File: config.mk
export PLATFORM = ihp-sg13g2
export DESIGN_NAME = mmu_flat
export DESIGN_NICKNAME = d
export VERILOG_FILES = /design/src/rtl/mmu_if.sv /design/src/rtl/mmu.sv /design/src/flat_wrapper.sv
export SDC_FILE = /design/constraint.sdc
export NUM_CORES = 1
export LEC_CHECK = 0
export ABC_AREA = 1
export BUFFER_PORTS_ARGS = -buffer_cell sg13g2_buf_2
export CAP_MARGIN = 0
export CORE_MARGIN = 20
export CORE_UTILIZATION = 40
export DETAILED_ROUTE_END_ITERATION = 10
export PLACE_DENSITY = 0.63
export SETUP_SLACK_MARGIN = 0.1
export SLEW_MARGIN = 40
export SYNTH_ARGS = -nofsm -noshare
export SYNTH_HDL_FRONTEND = slang
export SYNTH_SLANG_ARGS = --single-unit
File: constraint.sdc
create_clock -name clk -period 3.15 [get_ports clk]
set_input_delay 0.315 -clock clk [delete_from_list [all_inputs] [get_ports clk]]
set_output_delay 0.315 -clock clk [all_outputs]
set_load 0.03 [all_outputs]
File: src/rtl/mmu_if.sv
// mmu_if: bus-side bundle for the address translation stage.
// Holds the 68000 cycle, map registers, page-table port and results.
`timescale 1ns/1ps
interface mmu_if;
    logic        as;
    logic [2:0]  fc;
    logic        write;
    logic [23:0] addr;
    logic [15:0] supervisor_map_1;
    logic [15:0] supervisor_map_2;
    logic [3:0]  user_map;
    logic        pt_we;
    logic [6:0]  pt_addr;
    logic [15:0] pt_wdata;
    logic        phys_valid;
    logic [27:0] phys_addr;
    logic        berr;
    logic        fault_valid;
    logic [23:0] fault_addr;
    logic        fault_clr;

    modport master (
        output as, fc, write, addr,
        output supervisor_map_1, supervisor_map_2, user_map,
        output pt_we, pt_addr, pt_wdata, fault_clr,
        input  phys_valid, phys_addr, berr,
        input  fault_valid, fault_addr
    );

    modport slave (
        input  as, fc, write, addr,
        input  supervisor_map_1, supervisor_map_2, user_map,
        input  pt_we, pt_addr, pt_wdata, fault_clr,
        output phys_valid, phys_addr, berr,
        output fault_valid, fault_addr
    );
endinterface

File: src/rtl/mmu.sv
// mmu: 24-bit logical to 28-bit physical translation, fixed 2-clock latency.
// Optional MMU_WRITE_PROTECT_EN: user writes to entries with bit14=0 fault.
`timescale 1ns/1ps
module mmu (
    input logic  clk,
    input logic  reset_n,
    mmu_if.slave bus
);

    typedef enum logic [1:0] {IDLE, LOOKUP, ACTIVE, FAULT} state_t;

    state_t      state_q, state_d;
    logic        step_q, step_d;
    logic        sup_q, sup_d;
    logic        write_q, write_d;
    logic        win_q, win_d;
    logic [23:0] addr_q, addr_d;
    logic [15:0] smap_q, smap_d;
    logic        phys_valid_q, phys_valid_d;
    logic        berr_q, berr_d;
    logic [27:0] phys_addr_q, phys_addr_d;
    logic        fault_valid_q, fault_valid_d;
    logic [23:0] fault_addr_q, fault_addr_d;

    logic [15:0] pt_mem [128];
    logic [15:0] pt_rdata_q;
    logic [6:0]  pt_raddr;
    logic [15:0] entry;
    logic        fault;
    logic [27:0] xlat;
    logic        unused_bits;

    assign pt_raddr = {bus.user_map[2:0], bus.addr[23:20]};

    // page table: no reset; read only when a cycle is accepted so the entry holds
    always_ff @(posedge clk) begin
        if (bus.pt_we) begin
            pt_mem[bus.pt_addr] <= bus.pt_wdata;
        end
        if (state_q == IDLE && bus.as) begin
            pt_rdata_q <= pt_mem[pt_raddr];
        end
    end

    // translate the latched cycle against its latched map entry
    always_comb begin
        entry = sup_q ? smap_q : pt_rdata_q;
        fault = 1'b0;
        xlat  = {4'h0, addr_q};
        if (!sup_q || win_q) begin
            fault = !entry[15];
            xlat  = {entry[7:0], addr_q[19:0]};
        end
`ifdef MMU_WRITE_PROTECT_EN
        if (!sup_q && write_q && !entry[14]) begin
            fault = 1'b1;
        end
`endif
    end

    // state sequencing, output and fault-capture next values
    always_comb begin
        state_d       = state_q;
        step_d        = step_q;
        sup_d         = sup_q;
        write_d       = write_q;
        win_d         = win_q;
        addr_d        = addr_q;
        smap_d        = smap_q;
        phys_valid_d  = phys_valid_q;
        berr_d        = berr_q;
        phys_addr_d   = phys_addr_q;
        fault_valid_d = fault_valid_q & ~bus.fault_clr;
        fault_addr_d  = fault_addr_q;
        case (state_q)
            IDLE: begin
                if (bus.as) begin
                    state_d = LOOKUP;
                    step_d  = 1'b0;
                    addr_d  = bus.addr;
                    sup_d   = bus.fc[2];
                    write_d = bus.write;
                    win_d   = (bus.addr[23:21] == 3'b111);
                    smap_d  = bus.addr[20] ? bus.supervisor_map_2
                                           : bus.supervisor_map_1;
                end
            end
            LOOKUP: begin
                if (!step_q) begin
                    step_d = 1'b1;
                end else if (fault) begin
                    state_d     = FAULT;
                    berr_d      = 1'b1;
                    phys_addr_d = 28'h0;
                    if (!fault_valid_q || bus.fault_clr) begin
                        fault_valid_d = 1'b1;
                        fault_addr_d  = addr_q;
                    end
                end else begin
                    state_d      = ACTIVE;
                    phys_valid_d = 1'b1;
                    phys_addr_d  = xlat;
                end
            end
            ACTIVE, FAULT: begin
                if (!bus.as) begin
                    state_d      = IDLE;
                    phys_valid_d = 1'b0;
                    berr_d       = 1'b0;
                    phys_addr_d  = 28'h0;
                end
            end
            default: state_d = IDLE;
        endcase
    end

    // state and output registers
    always_ff @(posedge clk or negedge reset_n) begin
        if (!reset_n) begin
            state_q       <= IDLE;
            step_q        <= 1'b0;
            sup_q         <= 1'b0;
            write_q       <= 1'b0;
            win_q         <= 1'b0;
            addr_q        <= 24'h0;
            smap_q        <= 16'h0;
            phys_valid_q  <= 1'b0;
            berr_q        <= 1'b0;
            phys_addr_q   <= 28'h0;
            fault_valid_q <= 1'b0;
            fault_addr_q  <= 24'h0;
        end else begin
            state_q       <= state_d;
            step_q        <= step_d;
            sup_q         <= sup_d;
            write_q       <= write_d;
            win_q         <= win_d;
            addr_q        <= addr_d;
            smap_q        <= smap_d;
            phys_valid_q  <= phys_valid_d;
            berr_q        <= berr_d;
            phys_addr_q   <= phys_addr_d;
            fault_valid_q <= fault_valid_d;
            fault_addr_q  <= fault_addr_d;
        end
    end

    assign bus.phys_valid  = phys_valid_q;
    assign bus.berr        = berr_q;
    assign bus.phys_addr   = phys_addr_q;
    assign bus.fault_valid = fault_valid_q;
    assign bus.fault_addr  = fault_addr_q;

    assign unused_bits = &{1'b0, bus.fc[1:0], bus.user_map[3],
                           entry[14:8], write_q};

endmodule

File: src/flat_wrapper.sv
// flat-port wrapper written by rule: the top's interface ports become plain ports
module mmu_flat 
  (clk, reset_n, bus_as, bus_fc, bus_write, bus_addr, bus_supervisor_map_1, bus_supervisor_map_2, bus_user_map, bus_pt_we, bus_pt_addr, bus_pt_wdata, bus_fault_clr, bus_phys_valid, bus_phys_addr, bus_berr, bus_fault_valid, bus_fault_addr);
  mmu_if bus_i ();
  input logic clk;
  input logic reset_n;
  input wire logic [$bits(bus_i.as)-1:0] bus_as;
  input wire logic [$bits(bus_i.fc)-1:0] bus_fc;
  input wire logic [$bits(bus_i.write)-1:0] bus_write;
  input wire logic [$bits(bus_i.addr)-1:0] bus_addr;
  input wire logic [$bits(bus_i.supervisor_map_1)-1:0] bus_supervisor_map_1;
  input wire logic [$bits(bus_i.supervisor_map_2)-1:0] bus_supervisor_map_2;
  input wire logic [$bits(bus_i.user_map)-1:0] bus_user_map;
  input wire logic [$bits(bus_i.pt_we)-1:0] bus_pt_we;
  input wire logic [$bits(bus_i.pt_addr)-1:0] bus_pt_addr;
  input wire logic [$bits(bus_i.pt_wdata)-1:0] bus_pt_wdata;
  input wire logic [$bits(bus_i.fault_clr)-1:0] bus_fault_clr;
  output wire logic [$bits(bus_i.phys_valid)-1:0] bus_phys_valid;
  output wire logic [$bits(bus_i.phys_addr)-1:0] bus_phys_addr;
  output wire logic [$bits(bus_i.berr)-1:0] bus_berr;
  output wire logic [$bits(bus_i.fault_valid)-1:0] bus_fault_valid;
  output wire logic [$bits(bus_i.fault_addr)-1:0] bus_fault_addr;
  assign bus_i.as = bus_as;
  assign bus_i.fc = bus_fc;
  assign bus_i.write = bus_write;
  assign bus_i.addr = bus_addr;
  assign bus_i.supervisor_map_1 = bus_supervisor_map_1;
  assign bus_i.supervisor_map_2 = bus_supervisor_map_2;
  assign bus_i.user_map = bus_user_map;
  assign bus_i.pt_we = bus_pt_we;
  assign bus_i.pt_addr = bus_pt_addr;
  assign bus_i.pt_wdata = bus_pt_wdata;
  assign bus_i.fault_clr = bus_fault_clr;
  assign bus_phys_valid = bus_i.phys_valid;
  assign bus_phys_addr = bus_i.phys_addr;
  assign bus_berr = bus_i.berr;
  assign bus_fault_valid = bus_i.fault_valid;
  assign bus_fault_addr = bus_i.fault_addr;
  mmu u_core (.clk(clk), .reset_n(reset_n), .bus(bus_i));
endmodule
File: ihp-sg13g2_excerpts/config.mk
# From ihp-sg13g2/config.mk (excerpt)
# A value set with ?= is a default, which the design's own settings replace.
export DONT_USE_CELLS += \
sg13g2_lgcp_1 \
sg13g2_sighold \
sg13g2_slgcp_1 \
sg13g2_dfrbp_2
export IO_PLACER_V ?= Metal2
export IO_PLACER_H ?= Metal3
export CORE_MARGIN ?= 17.5
export PLACE_DENSITY ?= 0.65
export MIN_ROUTING_LAYER    ?= Metal2
export MAX_ROUTING_LAYER    ?= Metal5
File: ihp-sg13g2_excerpts/tech.lef
# From ihp-sg13g2/lef/sg13g2_tech.lef (excerpt)
LAYER Metal2
  TYPE ROUTING ;
  DIRECTION VERTICAL ;
  PITCH 0.48 ;
  WIDTH 0.20 ;
END Metal2
LAYER Metal3
  TYPE ROUTING ;
  DIRECTION HORIZONTAL ;
  PITCH 0.42 ;
  WIDTH 0.20 ;
END Metal3
LAYER Metal4
  TYPE ROUTING ;
  DIRECTION VERTICAL ;
  PITCH 0.48 ;
  WIDTH 0.20 ;
END Metal4
LAYER Metal5
  TYPE ROUTING ;
  DIRECTION HORIZONTAL ;
  PITCH 0.42 ;
  WIDTH 0.20 ;
END Metal5
# From ihp-sg13g2/lef/sg13g2_stdcell.lef (excerpt)
SITE CoreSite
  CLASS CORE ;
  SIZE 0.48 BY 3.78 ;
END CoreSite
File: ihp-sg13g2_excerpts/setRC.tcl
# From ihp-sg13g2/setRC.tcl (excerpt)
# kohm/um and pF/um, for estimates until the routed wires are extracted.
set_layer_rc -layer Metal2 -resistance 2.53519E-03 -capacitance 1.69121E-04
set_layer_rc -layer Metal3 -resistance 1.54329E-03 -capacitance 1.82832E-04
set_layer_rc -layer Metal4 -resistance 6.31424E-04 -capacitance 1.66454E-04
set_layer_rc -layer Metal5 -resistance 6.84051E-04 -capacitance 8.57431E-05
set_wire_rc -signal -resistance 2.07259E-03 -capacitance 1.73072E-04
set_wire_rc -clock -resistance 2.48603E-03 -capacitance 1.44812E-04
File: ihp-sg13g2_excerpts/cells.lib
/* Parts of the Liberty data used for synthesis and timing (excerpt, values as in the source).
   Cells: for some kinds of gate, the type with the most total area after synthesis (run 1). It also
   covers part of the worst setup path after layout (run 1). Some of that path's arcs have their
   delay table, with only the index points near the path's slews and loads. Other cells, attributes
   and tables are omitted. */
/* ihp-sg13g2/lib/sg13g2_stdcell_typ_1p20V_25C.lib */
library (sg13g2_stdcell_typ_1p20V_25C) {
  delay_model : table_lookup;
  capacitive_load_unit (1,pf);
  leakage_power_unit : "1pW";
  time_unit : "1ns";
  voltage_unit : "1V";
  nom_temperature : 25;
  nom_voltage : 1.2;
  operating_conditions (sg13g2_stdcell_typ_1p20V_25C) {
    process : 1;
    temperature : 25;
    voltage : 1.2;
  }
  lu_table_template (TIMING_DELAY_7x7ds1) {
    variable_1 : input_net_transition;
    variable_2 : total_output_net_capacitance;
  }
  cell (sg13g2_a21oi_1) {
    area : 9.072;
    cell_leakage_power : 114.477;
    pin (Y) {
      direction : "output";
      function : "!((A1*A2)+B1)";
    }
    pin (A1) {
      direction : "input";
      capacitance : 0.00301392;
    }
    pin (A2) {
      direction : "input";
      capacitance : 0.00304949;
    }
    pin (B1) {
      direction : "input";
      capacitance : 0.00287829;
    }
  }
  cell (sg13g2_buf_1) {
    area : 7.2576;
    pin (X) {
      direction : "output";
      function : "A";
      timing () {
        related_pin : "A";
        timing_sense : positive_unate;
        timing_type : combinational;
        cell_rise (TIMING_DELAY_7x7ds1) {
          index_1 ("0.0186, 0.0966, 0.174");
          index_2 ("0.001, 0.0234, 0.039, 0.0648");
          values ( \
            "0.0497009, 0.115315, 0.158891, 0.230819", \
            "0.0829743, 0.149228, 0.192875, 0.26469", \
            "0.103788, 0.170779, 0.214343, 0.286279" \
          );
        }
      }
    }
    pin (A) {
      direction : "input";
      capacitance : 0.00226339;
    }
  }
  cell (sg13g2_buf_2) {
    area : 9.072;
    pin (X) {
      direction : "output";
      function : "A";
      timing () {
        related_pin : "A";
        timing_sense : positive_unate;
        timing_type : combinational;
        cell_rise (TIMING_DELAY_7x7ds1) {
          index_1 ("0.0186, 0.0966");
          index_2 ("0.078, 0.1296");
          values ( \
            "0.169967, 0.241918", \
            "0.20844, 0.280341" \
          );
        }
      }
    }
    pin (A) {
      direction : "input";
      capacitance : 0.00261926;
    }
  }
  cell (sg13g2_buf_8) {
    area : 23.5872;
    cell_leakage_power : 692.69;
    pin (X) {
      direction : "output";
      function : "A";
    }
    pin (A) {
      direction : "input";
      capacitance : 0.00856578;
    }
  }
  cell (sg13g2_dfrbpq_1) {
    area : 48.9888;
    cell_leakage_power : 510.516;
    pin (Q) {
      direction : "output";
      function : "IQ";
    }
    pin (CLK) {
      direction : "input";
      capacitance : 0.00276968;
    }
    pin (D) {
      direction : "input";
      capacitance : 0.00141962;
    }
    pin (RESET_B) {
      direction : "input";
      capacitance : 0.00508666;
    }
    ff (IQ,IQN) {
      clear : "RESET_B'";
      clocked_on : "CLK";
      next_state : "D";
    }
  }
  cell (sg13g2_nand2_1) {
    area : 7.2576;
    cell_leakage_power : 81.2456;
    pin (Y) {
      direction : "output";
      function : "!(A*B)";
      timing () {
        related_pin : "A";
        timing_sense : negative_unate;
        timing_type : combinational;
        cell_rise (TIMING_DELAY_7x7ds1) {
          index_1 ("0.0186, 0.0966, 0.174");
          index_2 ("0.001, 0.0234");
          values ( \
            "0.022718, 0.0868603", \
            "0.0437056, 0.129513", \
            "0.0541793, 0.163308" \
          );
        }
      }
    }
    pin (A) {
      direction : "input";
      capacitance : 0.00288593;
    }
    pin (B) {
      direction : "input";
      capacitance : 0.00297812;
    }
  }
  cell (sg13g2_nand3_1) {
    area : 9.072;
    pin (Y) {
      direction : "output";
      function : "!(A*B*C)";
      timing () {
        related_pin : "B";
        timing_sense : negative_unate;
        timing_type : combinational;
        cell_rise (TIMING_DELAY_7x7ds1) {
          index_1 ("0.0966, 0.174");
          index_2 ("0.001, 0.0234, 0.039");
          values ( \
            "0.057047, 0.136423, 0.18092", \
            "0.0721303, 0.171405, 0.220565" \
          );
        }
        cell_fall (TIMING_DELAY_7x7ds1) {
          index_1 ("0.0966, 0.174, 0.3294");
          index_2 ("0.001, 0.0234, 0.039");
          values ( \
            "0.0793009, 0.223065, 0.316535", \
            "0.0964369, 0.254611, 0.349713", \
            "0.119542, 0.308527, 0.411013" \
          );
        }
      }
    }
    pin (A) {
      direction : "input";
      capacitance : 0.00287977;
    }
    pin (B) {
      direction : "input";
      capacitance : 0.00300949;
    }
    pin (C) {
      direction : "input";
      capacitance : 0.00297917;
    }
  }
  cell (sg13g2_nor2_1) {
    area : 7.2576;
    pin (Y) {
      direction : "output";
      function : "!(A+B)";
      timing () {
        related_pin : "A";
        timing_sense : negative_unate;
        timing_type : combinational;
        cell_fall (TIMING_DELAY_7x7ds1) {
          index_1 ("0.0966, 0.174");
          index_2 ("0.001, 0.0234");
          values ( \
            "0.0514367, 0.123247", \
            "0.0665129, 0.158645" \
          );
        }
      }
    }
    pin (A) {
      direction : "input";
      capacitance : 0.00304068;
    }
    pin (B) {
      direction : "input";
      capacitance : 0.00291906;
    }
  }
  cell (sg13g2_nor3_1) {
    area : 9.072;
    pin (Y) {
      direction : "output";
      function : "!(A+B+C)";
      timing () {
        related_pin : "B";
        timing_sense : negative_unate;
        timing_type : combinational;
        cell_rise (TIMING_DELAY_7x7ds1) {
          index_1 ("0.0186, 0.0966");
          index_2 ("0.001, 0.0234, 0.039");
          values ( \
            "0.0713288, 0.270165, 0.406929", \
            "0.0964829, 0.298894, 0.436026" \
          );
        }
      }
    }
    pin (A) {
      direction : "input";
      capacitance : 0.00301098;
    }
    pin (B) {
      direction : "input";
      capacitance : 0.00302226;
    }
    pin (C) {
      direction : "input";
      capacitance : 0.00289876;
    }
  }
  cell (sg13g2_o21ai_1) {
    area : 9.072;
    cell_leakage_power : 126.64;
    pin (Y) {
      direction : "output";
      function : "!((A1+A2)*B1)";
    }
    pin (A1) {
      direction : "input";
      capacitance : 0.00337155;
    }
    pin (A2) {
      direction : "input";
      capacitance : 0.0033406;
    }
    pin (B1) {
      direction : "input";
      capacitance : 0.00320963;
    }
  }
}
---- Yosys cells after proc, flatten, opt, wreduce, memory -nomap -nowiden ----
Memory sizes are Yosys's and may differ from the RTL's. A register that Yosys moved wholly into a read port is not among the register bits.
Cells that the tools add are included.
cells by class
  equal/unequal tests ..................... 9
  mux-type cells .......................... 28
  bitwise gates (word level) .............. 2
  reduce and logical (&&, ||, !) cells .... 17
operator list
  cell                  number
  $mux W28              4
  $pmux W28 S2          1
  $mux W16              2
  $mux W1               14
  $reduce_and A4 Y1     3
  $mux W2               3
  $ne A2 B2 Y1 const B  3
  $pmux W1 S2           3
  $pmux W2 S3           1
  $reduce_and A3 Y1     2
  $eq A2 B2 Y1 const B  2
  $ne A2 B1 Y1 const B  2
  $reduce_and A2 Y1     2
  $reduce_bool A2 Y1    2
  $eq A3 B3 Y1 const B  1
  $logic_not A1 Y1      3
  $eq A2 B1 Y1 const B  1
  $logic_not A2 Y1      1
  $logic_or A1 B1 Y1    2
  $reduce_or A2 Y1      1
  $and A1 B1 Y1         1
  $logic_and A1 B1 Y1   1
  $not A1 Y1            1
word-level totals
  register bits after elaboration ......... 100
  memory bits (writable) .................. 2,048
  output and inout port bits .............. 55
  memories kept ........................... 1
memory list
  name           depth  bits a word  rd ports  clocked after memory_dff  wr ports  RTL line   source
  u_core.pt_mem  128    16           1         1                         1         mmu.sv:25  logic [15:0] pt_mem [128];

---- Logic depth before layout (Yosys ltp) ----
Gate-level depths: netlist (run 1).
  depth in word-level cells ............... 6
  depth in mapped cells ................... 16
  mapped depth without buffers ............ 13

---- Worst setup path before layout (run 1) ----
No wires, ideal clock.
  path kind ............................... input port to flip-flop
  start ................................... input bus_addr[22]
  end ..................................... register u_core.pt_rdata_q[15], read port of u_core.pt_mem
  library setup time ...................... 0.117 ns
  data arrival time ....................... 1.192 ns
  required time ........................... 3.033 ns
  path slack .............................. 1.841 ns
  stages .................................. 15
  buffers on the path ..................... 5
  cell sequence ........................... buf_16 > inv_8 > buf_16 > buf_16 > buf_16 > buf_16 > o21ai_1 > nand3_1 > nand3_1 > nand3_1 > nand2_2 > nand2_2 > nand3_1 > nand3_1 > nand2_1
RTL lines
  what         RTL line            source
  from (decl)  flat_wrapper.sv:10  input wire logic [$bits(bus_i.addr)-1:0] bus_addr;
  to (decl)    mmu.sv:26           logic [15:0] pt_rdata_q;

---- The excerpt's cells in the synthesized netlist (run 1) ----
instances and area
  library cell                   number  area (um2)
  dfrbpq_1                       1,254   61,432.0
  nand2_1                        1,936   14,050.7
  o21ai_1                        1,388   12,591.9
  nand3_1                        716     6,495.6
  buf_8                          215     5,071.2
  a21oi_1                        229     2,077.5
  nor2_1                         206     1,495.1
  buf_1                          146     1,059.6
  buf_2                          62      562.5
  nor3_1                         39      353.8
  types not in the excerpt (21)  1,021   11,363.5
  total                          7,212   116,553.4

---- Slew, load and delay along the final worst setup path (run 1) ----
With extracted wires. A load is pins plus wire; the timer also models wire resistance, so a delay can differ from the table's value at that load.
launch
  path kind ............................... input port to flip-flop
  arrival at the input port ............... 0.3150 ns
arcs
  library cell  arc     transitions  wire delay to the input (ns)  input transition (ns)  load capacitance (pF)  cell delay (ns)  arrival at the output (ns)
  buf_2         A->X    rise->rise   0.0001                        0.0002                 0.1270                 0.2212           0.5362
  buf_8         A->X    rise->rise   0.0058                        0.2643                 0.0694                 0.1663           0.7084
  buf_1         A->X    rise->rise   0.0044                        0.0554                 0.0342                 0.1610           0.8739
  buf_1         A->X    rise->rise   0.0008                        0.1447                 0.0396                 0.2074           1.0820
  buf_1         A->X    rise->rise   0.0008                        0.1667                 0.0378                 0.2086           1.2914
  nor2_1        A->Y    rise->fall   0.0007                        0.1598                 0.0035                 0.0736           1.3658
  nor3_1        B->Y    fall->rise   0.0000                        0.0471                 0.0060                 0.1254           1.4911
  nand3b_1      A_N->Y  rise->rise   0.0001                        0.1133                 0.0037                 0.1008           1.5920
  nand3_1       A->Y    rise->fall   0.0000                        0.0558                 0.0066                 0.0916           1.6836
  nand3_1       B->Y    fall->rise   0.0001                        0.1014                 0.0198                 0.1252           1.8089
  nand3_1       A->Y    rise->fall   0.0008                        0.1300                 0.0246                 0.2391           2.0488
  nand3_1       A->Y    fall->rise   0.0007                        0.2255                 0.0260                 0.1930           2.2425
  nand3_1       B->Y    rise->fall   0.0010                        0.1506                 0.0041                 0.1128           2.3562
  nand2_1       A->Y    fall->rise   0.0000                        0.0765                 0.0018                 0.0410           2.3972
end of the path
  data arrival time ....................... 2.3973 ns
  required time ........................... 3.4655 ns
  path slack .............................. 1.0682 ns

==> results of run 1 <==
-- cell usage after synthesis, types with 39 or more instances --
| master | number | share of area (%) |
|---|---|---|
| o21ai_1 | 1388 | 11 |
| a21oi_1 | 229 | 1.8 |
| nand2b_1 | 312 | 2.4 |
| buf_2 | 62 | 0.48 |
| nand2_1 | 1936 | 12 |
| nor2_1 | 206 | 1.3 |
| inv_1 | 277 | 1.3 |
| nand3b_1 | 83 | 0.90 |
| nor3_1 | 39 | 0.30 |
| buf_1 | 146 | 0.91 |
| dfrbpq_1 | 1254 | 53 |
| buf_4 | 256 | 3.2 |
| nand3_1 | 716 | 5.6 |
| buf_8 | 215 | 4.4 |
-- worst max-delay path: cells and delay by family --
kind	cells	cell delay [ns]
AND/OR/NAND/NOR	9	1.10
buffers and inverters	5	0.97
-- cell type report --
type / instances / area, um2
flip-flops and latches: 1254 / 61400
fillers: 17400 / 158000
multi-input cells: 4960 / 41600
inverters: 284 / 1590
clock buffers: 209 / 9480
repair buffers: 1082 / 8640
tie cells: 1161 / 8430
clock inverters: 1 / 7.26
diodes: 2 / 10.9
-- what timing repair did --
action	in CTS	in global routing
gates resized for setup	0	0
hold buffers	24	0
endpoints found under the hold margin	25	0
-- worst max path at each step --
stage                             to  cells past startpoint
2_1_floorplan  u_core.pt_rdata_q[15]                     15
3_3_place_gp    u_core.pt_rdata_q[7]                     13
3_5_place_dp    u_core.pt_rdata_q[7]                     13
4_1_cts         u_core.pt_rdata_q[7]                     13
5_1_grt         u_core.pt_rdata_q[3]                     15
6_report        u_core.pt_rdata_q[1]                     14
-- power by group through the flow --
stage                     Combinational [mW]  Sequential, mW  Clock, mW
after floorplan                         2.60            24.7          0
after global placement                  3.50            24.6          0
after detailed placement                3.57            24.6          0
after CTS                               3.61            24.5       14.7
after global routing                    4.08            24.6       15.3
final                                   3.64            24.5       14.6
-- layer usage --
metal	vias up	part of all wire, %	GRT usage, %
Metal1	26900	-	-
Metal4	23	3.2	0.143
Metal2	24000	50	21.3
Metal3	1009	47	15.9
Metal5	-	0.12	0
-- registers in the layout (all words and copies together) (netlist names) --
name and cells:
u_core.pt_mem 1152, u_core.bus.phys_addr 28, u_core.addr_q 24, u_core.bus.fault_addr 24
u_core.pt_rdata_q 9, u_core.smap_q 9, u_core.state_q 2, u_core.bus.berr 1
u_core.bus.fault_valid 1, u_core.bus.phys_valid 1, u_core.step_q 1, u_core.sup_q 1
u_core.win_q 1
-- cell families (layout without fill, tap and decap cells) --
| group | after synthesis | in the layout |
|---|---|---|
| AND/OR/NAND/NOR | 3326 | 3326 |
| AO/OA/AOI/OAI | 1630 | 1630 |
| flip-flops | 1254 | 1254 |
| buffers and inverters | 997 | 1576 |
| multiplexers | 4 | 4 |
| other | 1 | 1163 |
-- metrics by stage --
| stage | instance area (um2) | power (mW) | setup WS [ns] | hold slack, ns | utilization [%] |
|---|---|---|---|---|---|
| finish | 131000 | 42.7 | 1.07 | 0.128 | 45.3 |
| global route | 131000 | 44.0 | 0.984 | 0.0449 | 45.3 |
| CTS | 131000 | 42.8 | 1.16 | 0.0206 | 45.3 |
| detailed placement | 121000 | 28.2 | 0.610 | 0.279 | 41.9 |
| global placement | 121000 | 28.1 | 0.596 | 0.275 | 41.9 |
| floorplan | 125000 | 27.3 | 1.84 | 0.265 | - |
==> impl_results.md, run 1 <==
* Count of input and output buffers at ~120
* Effective utilization at floorplan at 40.2%
* Iteration-0 DRC Markers at ~2700
* Violated checks: fanout limit
* Clock root cell: buf_16
* Peak VDD IR at between 15000 and 20000 uV
* Commonest cells after routing, fill and taps aside: 1936 x nand2_1, 1388 x o21ai_1, 1254 x dfrbpq_1
* Later-pin clock latency in the skew report at 0.44 ns
* Count of inserted tapcells at 0
* DR vias/cell at between 5 and 6
* Overall Global Routing Usage at 9.20%
* Share of cell area taken by muxes after synthesis at less than 1%
* First element of the critical path: bus_addr[22]
* Start of the worst register-to-register path: u_core.sup_q
* Total setup violations reported at the end of the flow at 0
* Most instantiated flip-flop cell in the synthesis netlist: dfrbpq_1
* Switching power summed over all nets at just under 8 mW
* Syn Std Cell Area at 117000 um2
* Clock tree from TritonCTS: built
* Highest clock rate at ~480 MHz
* Critical path capture point type: register
* XOR/XNOR Fraction of Synth Area at 0%
* Vias in the first global route at ~52000
* Horizontal die dimension at 580 um
* Synthesis-stage register bit count at between 1000 and 1500
* Area enclosed by the die boundary at 336000 um2
* Portion of total power attributed to sequential cells at a little under three fifths
* Worst slew pin tran at a little under 0.8 ns
* Count of buffers added by post-CTS timing repair for setup at 0
* Pins over their fanout limit at 2
* Fraction of layout instances using a drive strength above 1 at under 10%
* Metal3 routed WL at ~120000 um
* Cell breakdown of the critical path: buf_2, buf_8, buf_1, buf_1, buf_1, nor2_1, nor3_1, nand3b_1, nand3_1, nand3_1, nand3_1, nand3_1, nand3_1, nand2_1
* Combinational family with the most area after synthesis: simple AND/OR/NAND/NOR gates
* Syn. warnings at 1
* Height of the die at a little under 600 um
* Area added between synthesis and finish at 12.5%
* Number of rows created at floorplan at around 140
* Wl on Metal2 at 122000 um
* Cell-internal power at 34.8 mW
* Largest net degree at the start of global routing at 17
* Launch point of the worst hold path: bus_supervisor_map_2[5]
* Estimated wirelength of the detail-placed design at 186000 um
* Complex-gate fraction of the synthesized area at about an eighth
* Total gr overflow at 0
* Cell count of the worst hold path at 3
* Num ports at 147
* Antenna violations before repair at 3
* Largest stage delay on the critical path at 0.24 ns
* Clock-pin slew of the registers on the worst-case setup and hold paths at approximately 0.020 ns
* Final-report hold violation count at 0
* Number of H-tree levels at 5
* Setup repair after global routing missed its margin: no
* CP max FO at 8
* Number of cells on the worst reg-to-reg path at 8
* Critical Path Slowest Stage Cell: nand3_1
* Share of total power consumed by net switching at a little under a fifth
* Global placer's final weighted congestion at slightly below 0.5
* Critical path startpoint category: input port
* Min Clock Period, post-route at between 2 and 2.5 ns
* Global-route wire length before repair at roughly 370000 um
* Number of instances in the synthesized netlist at 7212
* Hold Crit Endpoint: u_core.smap_q[5]
* Start-to-end type of the worst setup path: in2reg
* Cell Count Post-Placement at approximately 8700
* Netlist cell types at 31
* Sum of negative setup slack at 0 ns
* Total iterations of the first detailed-routing run at 5
* Max_cap viols at 0
* Post-route clock period utilization at 66.1%
* Maximum buffer depth of the clock tree at 4
* TritonCTS buffer count at 206
* Result of the run: finished with violations
* Most common library cell in the layout ignoring fill and taps: nand2_1
* Arrival time of data at the critical path endpoint at ~2.4 ns
* Core area at between 200000 and 300000 um2
* Residual DRC at 0
* Lkg Pwr at 10500 nW
* Via count at 51900
* Metal4 Routed Length at around 7800 um
* Part of the Yosys area used for sequential elements at 52.7%
* Hold/Removal Path Class: in2reg
* Power share of the clock group at between 30% and 40%
* Clk sinks at about 1300
* Post-DRT Antenna Nets at 0
* Pwr Density at 326 nW/um2
* Syn Area/Cell at around 16 um2
* Post-route insts no fill at between 8000 and 9000
* Worst reg-to-reg setup slack at 1.27 ns
* Fraction of power consumed by combinational cells at roughly 8.5%
* Max-slew violations at 0
* Routed wire per std cell at about 27 um
* Most prevalent standard cell on the critical path: nand3_1
* Endpoint of the most critical register-to-register path: u_core.bus.phys_addr[6]
* Final #Nets at 9041
* Critical Path RT at roughly 3.5 ns
* Worst slew margin relative to its limit at between 60% and 70%
* DRT Wirelength at about 250000 um
* Synthesized-area fraction occupied by and/or/nand/nor cells at a little under a quarter
* Final setup skew at around 0.011 ns
(Power assumes the default switching activity.)
==> run 2: changes to the inputs <==
==> constraint.sdc (replaced) <==
create_clock -name clk -period 2.1 [get_ports clk]
set_input_delay 0.21 -clock clk [delete_from_list [all_inputs] [get_ports clk]]
set_output_delay 0.21 -clock clk [all_outputs]
set_load 0.03 [all_outputs]
==> impl_results.md, run 2 (synthesized netlist as in run 1, its figures left out) <==
* Result of the run: finished with violations (unchanged)
* Violated checks: fanout limit (unchanged)
* Final-report hold violation count at 0 (unchanged)
* Global-route wire length before repair at 379000 um (was 370000 um)
* Count of buffers added by post-CTS timing repair for setup at 0 (unchanged)
* Switching power summed over all nets at 12.0 mW (was 7.90 mW)
* Metal4 layer usage reported by global route at 0.184% (was 0.143%)
* Count of input and output buffers at 121 (unchanged)
* Pwr Density at 477 nW/um2 (was 326 nW/um2)
* Maximum buffer depth of the clock tree at 4 (unchanged)
* Cell Count Post-Placement at 8982 (was 8717)
* Overall Global Routing Usage at 9.47% (was 9.20%)
* Residual DRC at 0 (unchanged)
* Max-slew violations at 0 (unchanged)
* Start-to-end type of the worst setup path: in2reg (unchanged)
* Area enclosed by the die boundary at 336000 um2 (unchanged)
* Post-DRT Antenna Nets at 0 (unchanged)
* Fin area at 135000 um2 (was 131000 um2)
* Area added between synthesis and finish at 16.1% (was 12.5%)
* Max_cap viols at 0 (unchanged)
* Setup repair after global routing missed its margin: no (unchanged)
* Iteration-0 DRC Markers at 2832 (was 2699)
* Clock-pin slew of the registers on the worst-case setup and hold paths at 0.02 ns (about the same)
* Total gr overflow at 0 (unchanged)
* Total iterations of the first detailed-routing run at 5 (unchanged)
* Pins over their fanout limit at 1 (was 2)
* Busiest layer in global routing: Metal2 (unchanged)
* Number of cells on the worst reg-to-reg path at 8 (unchanged)
* Arrival time of data at the critical path endpoint at 2.16 ns (was 2.40 ns)
* Metal2 layer usage reported by global route at 21.6% (was 21.3%)
* Largest net degree at the start of global routing at 17 (unchanged)
* Power share of the clock group at 34.1% (was 34.2%)
* Filler Cell Count at 17100 (was 17400)
* Flip-flop count of the largest register, all copies and words added at 1152 (unchanged)
* Post-layout total power at 64.5 mW (was 42.7 mW)
* Clk sinks at 1254 (unchanged)
* Final core area utilization at 46.7% (was 45.3%)
* Placed Instance Area at 125000 um2 (was 121000 um2)
* Clock tree from TritonCTS: built (unchanged)
* Horizontal die dimension at 580 um (unchanged)
* Sum of negative setup slack at 0 ns (unchanged)
* Portion of total power attributed to sequential cells at 56.9% (was 57.2%)
* Metal3 usage at 16.5% (was 15.9%)
* DR vias/cell at 5.73 (was 5.80)
* Final setup skew at 0.0102 ns (was 0.0107 ns)
* Fraction of layout instances using a drive strength above 1 at 7.88% (was 5.07%)
* Total setup violations reported at the end of the flow at 0 (unchanged)
* CP max FO at 8 (unchanged)
* Worst-case setup slack after placement at -0.121 ns (was 0.610 ns)
* TritonCTS buffer count at 206 (unchanged)
* Routed wire per std cell at 27.4 um (was 27.5 um)
* Estimated wirelength of the detail-placed design at 192000 um (was 186000 um)
* Worst slew pin tran at 0.609 ns (was 0.784 ns)
* Highest clock rate at 541 MHz
* Most common library cell in the layout ignoring fill and taps: nand2_1 (unchanged)
* Critical Path RT at 2.41 ns (was 3.47 ns)
* Post-route insts no fill at 9235 (was 8953)
* Critical path startpoint category: input port (unchanged)
* Critical path capture point type: register (unchanged)
* Commonest cells after routing, fill and taps aside: 1936 x nand2_1, 1388 x o21ai_1, 1254 x dfrbpq_1 (unchanged)
* DRT Wirelength at 253000 um (was 246000 um)
* Hold/Removal Path Class: in2reg (unchanged)
* Via count at 53000 (was 51900)
* Ant. Diodes at 0 (was 2)
* Num ports at 147 (unchanged)
* Post-route clock period utilization at about 90%
* Number of H-tree levels at 5 (unchanged)
* Start of the worst register-to-register path: u_core.sup_q (unchanged)
* Core area at 290000 um2 (unchanged)
* Cell count of the worst hold path at 3 (unchanged)
* Fraction of power consumed by combinational cells at 9.0% (was 8.5%)
* Height of the die at 580 um (unchanged)
* Final #Nets at 9325 (was 9041)
* Launch point of the worst hold path: bus_addr[23] (was bus_supervisor_map_2[5])
* Number of rows created at floorplan at 142 (unchanged)
* Effective utilization at floorplan at 40.2% (unchanged)
* Most flops, register: u_core.pt_mem (unchanged)
* Min Clock Period, post-route at 1.85 ns
* Count of inserted tapcells at 0 (unchanged)
* Later-pin clock latency in the skew report at 0.44 ns (about the same)
* Antenna violations before repair at 5 (was 3)
* Cell-internal power at 52.5 mW (was 34.8 mW)
* Global placer's final weighted congestion at 0.500 (was 0.495)
* First element of the critical path: bus_addr[22] (unchanged)
* Clock root cell: buf_16 (unchanged)
* Lkg Pwr at 10400 nW (was 10500 nW)
* Worst slew margin relative to its limit at 75.7% (was 68.7%)
* Smallest hold slack at 0.216 ns (was 0.128 ns)
* Fin worst setup slack at 0.251 ns (was 1.07 ns)
* Peak VDD IR at 18300 uV (was 16500 uV)
* Share of total power consumed by net switching at 18.6% (was 18.5%)
* Vias in the first global route at 53100 (was 52200)
run 2: cell types whose count changed in the layout (fill, tap and decap cells not counted):
cell           before  now
buf_1             844  835
buf_2             193  329
antennanp           2    0
buf_4              14   88
buf_16            209  213
buf_8               7   67
dlygate4sd3_1      24   43
run 2: path summary, 6_finish.rpt:
check / slack, ns / endpoint
max: 0.25 / u_core.pt_rdata_q[0]
min: 0.22 / u_core.addr_q[23]
max reg2reg: 0.50 / u_core.bus.phys_addr[14]
min reg2reg: 0.28 / u_core.pt_mem[123][1]
max in group asynchronous: 1.09 / u_core.win_q
min in group asynchronous: 0.36 / u_core.bus.fault_addr[19]
run 2: cell type report:
cell class	instances	area (um2)	share of cell area, %
Inverter	284	1590	1.18
Tie cell	1161	8430	6.23
Sequential cell	1254	61400	45.4
Clock buffer	209	9480	7.01
Timing Repair Buffer	1366	12800	9.45
Clock inverter	1	7.26	0.00536
Multi-Input combinational cell	4960	41600	30.7
run 2: power groups by stage:
stage | logic (mW) | clock network [mW] | registers (mW)
6_report | 5.78 | 22.0 | 36.7
3_3_place_gp | 5.53 | 0 | 36.9
2_1_floorplan | 3.90 | 0 | 37.0
3_5_place_dp | 5.63 | 0 | 37.0
4_1_cts | 5.72 | 22.1 | 36.7
5_1_grt | 6.46 | 23.0 | 36.9
run 2: what timing repair did:
action	in CTS	in global routing
hold buffers	43	0
endpoints found under the hold margin	41	0
setup endpoints to repair	0	0
gates resized for setup	0	0
run 2: critical path: stages:
cell	delay, ns
buf_2	0.07
buf_16	0.08
buf_8	0.10
buf_4	0.13
buf_4	0.10
buf_1	0.18
buf_2	0.18
nor2_1	0.06
nor3_1	0.11
nand3b_1	0.10
nand3_1	0.18
nand3_1	0.08
nand3_1	0.28
nand3_1	0.14
nand3_1	0.10
nand2_1	0.04
run 2: routing by layer:
| metal | vias to the layer above | wire [um] |
|---|---|---|
| Metal5 | - | 558 |
| Metal3 | 1019 | 120000 |
| Metal4 | 20 | 7150 |
| Metal2 | 24400 | 126000 |
| Metal1 | 27500 | - |
==> run 3: changes to the inputs <==
--- a/config.mk
+++ b/config.mk
@@ -8,10 +8,9 @@
 export ABC_AREA = 1
 export BUFFER_PORTS_ARGS = -buffer_cell sg13g2_buf_2
 export CAP_MARGIN = 0
-export CORE_MARGIN = 20
-export CORE_UTILIZATION = 40
+export CORE_UTILIZATION = 47
 export DETAILED_ROUTE_END_ITERATION = 10
-export PLACE_DENSITY = 0.63
+export PLACE_DENSITY = 0.71
 export SETUP_SLACK_MARGIN = 0.1
 export SLEW_MARGIN = 40
 export SYNTH_ARGS = -nofsm -noshare
==> impl_results.md, run 3 (synthesized netlist as in run 1, its figures left out) <==
* Sequential cell area at 61400 um2 (unchanged)
* Violated checks: fanout limit (unchanged)
* Vias in the first global route at 52800 (was 53100)
* Most common library cell in the layout ignoring fill and taps: nand2_1 (unchanged)
* Number of H-tree levels at 5 (unchanged)
* Number of rows created at floorplan at 131 (was 142)
* Min Clock Period, post-route at 1.90 ns (was 1.85 ns)
* Count of buffers added by post-CTS timing repair for setup at 0 (unchanged)
* Area added between synthesis and finish at 15.4% (was 16.1%)
* Switching power summed over all nets at 11.9 mW (was 12.0 mW)
* Num ports at 147 (unchanged)
* Smallest hold slack at 0.112 ns (was 0.216 ns)
* Total gr overflow at 0 (unchanged)
* Final setup skew at 0.0118 ns (was 0.0102 ns)
* Clock tree from TritonCTS: built (unchanged)
* Post-route clock period utilization at 90.4% (was 88.1%)
* Fraction of layout instances using a drive strength above 1 at 7.77% (was 7.88%)
* Antenna violations before repair at 2 (was 5)
* Count of input and output buffers at 121 (unchanged)
* Global placer's final weighted congestion at 0.503 (was 0.500)
* Core area at 246000 um2 (was 290000 um2)
* Power share of the clock group at 33.9% (was 34.1%)
* Estimated wirelength of the detail-placed design at 187000 um (was 192000 um)
* Fraction of power consumed by combinational cells at 8.9% (was 9.0%)
* Final-report hold violation count at 0 (unchanged)
* DRT Wirelength at 248000 um (was 253000 um)
* Filler Cell Count at 13600 (was 17100)
* Setup repair after global routing missed its margin: no (unchanged)
* Largest net degree at the start of global routing at 17 (unchanged)
* Via count at 53600 (was 53000)
* Critical Path RT at 2.40 ns (was 2.41 ns)
* Post-DRT Antenna Nets at 0 (unchanged)
* Portion of total power attributed to sequential cells at 57.1% (was 56.9%)
* Residual DRC at 0 (unchanged)
* Max_cap viols at 0 (unchanged)
* Number of cells on the worst reg-to-reg path at 8 (unchanged)
* Start-to-end type of the worst setup path: in2reg (unchanged)
* Endpoint of the most critical register-to-register path: u_core.bus.phys_addr[5] (was u_core.bus.phys_addr[14])
* Start of the worst register-to-register path: u_core.sup_q (unchanged)
* DR vias/cell at 5.86 (was 5.73)
* Effective utilization at floorplan at 47.3% (was 40.2%)
* Clock-pin slew of the registers on the worst-case setup and hold paths at 0.02 ns (about the same)
* Worst slew margin relative to its limit at 73.8% (was 75.7%)
* Pins over their fanout limit at 1 (unchanged)
* Routed wire per std cell at 27.1 um (was 27.4 um)
* Cell-internal power at 52.4 mW (was 52.5 mW)
* Worst slew pin tran at 0.657 ns (was 0.609 ns)
* Max-slew violations at 0 (unchanged)
* Pwr Density at 478 nW/um2 (was 477 nW/um2)
* Critical path capture point type: register (unchanged)
* Hold Crit Endpoint: u_core.smap_q[0] (was u_core.addr_q[23])
* Peak VDD IR at 26500 uV (was 18300 uV)
* Overall Global Routing Usage at 10.9% (was 9.47%)
* Fin area at 134000 um2 (was 135000 um2)
* Most flops, register: u_core.pt_mem (unchanged)
* Iteration-0 DRC Markers at 3151 (was 2832)
* Worst reg-to-reg setup slack at 0.52 ns (was 0.50 ns)
* First element of the critical path: bus_addr[20] (was bus_addr[22])
* Placed Instance Area at 124000 um2 (was 125000 um2)
* Flip-flop count of the largest register, all copies and words added at 1152 (unchanged)
* Area enclosed by the die boundary at 284000 um2 (was 336000 um2)
* Result of the run: finished with violations (unchanged)
* Clk sinks at 1254 (unchanged)
* Multi-input gate area in the final layout at 41600 um2 (unchanged)
* Height of the die at 533 um (was 580 um)
* Lkg Pwr at 7740 nW (was 10400 nW)
* Launch point of the worst hold path: bus_supervisor_map_1[0] (was bus_addr[23])
* Ant. Diodes at 0 (unchanged)
* Post-layout total power at 64.3 mW (was 64.5 mW)
* Hold/Removal Path Class: in2reg (unchanged)
* Total setup violations reported at the end of the flow at 0 (unchanged)
* Sum of negative setup slack at 0 ns (unchanged)
* Critical path startpoint category: input port (unchanged)
* Count of inserted tapcells at 0 (unchanged)
* Share of total power consumed by net switching at 18.5% (was 18.6%)
* Arrival time of data at the critical path endpoint at 2.19 ns (was 2.16 ns)
* Clock root cell: buf_16 (unchanged)
* Highest clock rate at 527 MHz (was 541 MHz)
* CP max FO at 8 (unchanged)
* Cell count of the worst hold path at 4 (was 3)
* Final #Nets at 9229 (was 9325)
* Commonest cells after routing, fill and taps aside: 1936 x nand2_1, 1388 x o21ai_1, 1254 x dfrbpq_1 (unchanged)
* Maximum buffer depth of the clock tree at 4 (unchanged)
* Horizontal die dimension at 533 um (was 580 um)
* TritonCTS buffer count at 206 (unchanged)
* Global-route wire length before repair at 374000 um (was 379000 um)
* Later-pin clock latency in the skew report at 0.43 ns (was 0.44 ns)
* Total iterations of the first detailed-routing run at 6 (was 5)
run 3: worst max-delay path: stages:
cell	delay, ns
buf_2	0.18
inv_8	0.12
buf_1	0.14
buf_1	0.21
buf_2	0.19
buf_1	0.18
buf_1	0.18
buf_1	0.17
nand2b_1	0.08
o21ai_1	0.05
dlygate4sd3_1	0.41
a21oi_1	0.06
run 3: worst max path at each step:
| stage | cells after the start | endpoint |
|---|---|---|
| 2_1_floorplan | 15 | u_core.pt_rdata_q[15] |
| 5_1_grt | 12 | u_core.smap_q[3] |
| 3_5_place_dp | 16 | u_core.pt_rdata_q[4] |
| 6_report | 12 | u_core.smap_q[3] |
| 3_3_place_gp | 15 | u_core.pt_rdata_q[4] |
| 4_1_cts | 12 | u_core.smap_q[5] |
run 3: what timing repair did:
item                                    CTS  global route
resized for setup                         0             1
hold buffers                             42             0
endpoints found under the hold margin    37             0
endpoints found under the setup margin    0             3
run 3: area by class of cell:
type	instances	area share, %
sequential	1254	45.7
multi-input combinational	4960	30.9
timing repair buffer	1270	8.88
clock buffer	209	7.05
tie	1161	6.27
inverter	284	1.18
clock inverter	2	0.00810
run 3: power groups by stage:
stage                     Combinational (mW)  Clock, mW  Sequential, mW
after global placement                  5.43          0            36.9
after global routing                    6.41       22.8            36.9
after CTS                               5.68       21.9            36.7
final                                   5.75       21.8            36.7
after detailed placement                5.57          0            37.0
after floorplan                         3.90          0            37.0
run 3: stage by stage:
| step | std cells | utilization [%] | setup WS, ns |
|---|---|---|---|
| floorplan | 8372 | - | 0.896 |
| global placement | 8887 | 50.5 | 0.00536 |
| detailed placement | 8887 | 50.5 | 0.00776 |
| CTS | 9140 | 54.6 | 0.245 |
| global route | 9140 | 54.6 | 0.116 |
| finish | 9140 | 54.6 | 0.201 |
run 3: layer usage:
metal   routed length, um  track usage (%)  vias to the layer above  part of all wire [%]
Metal2             122000             25.8                    24600                    49
Metal3             114000             18.3                     1642                    46
Metal5                 45                0                        -                 0.018
Metal4              12000            0.301                        6                   4.9
Metal1                  -                -                    27300                     -
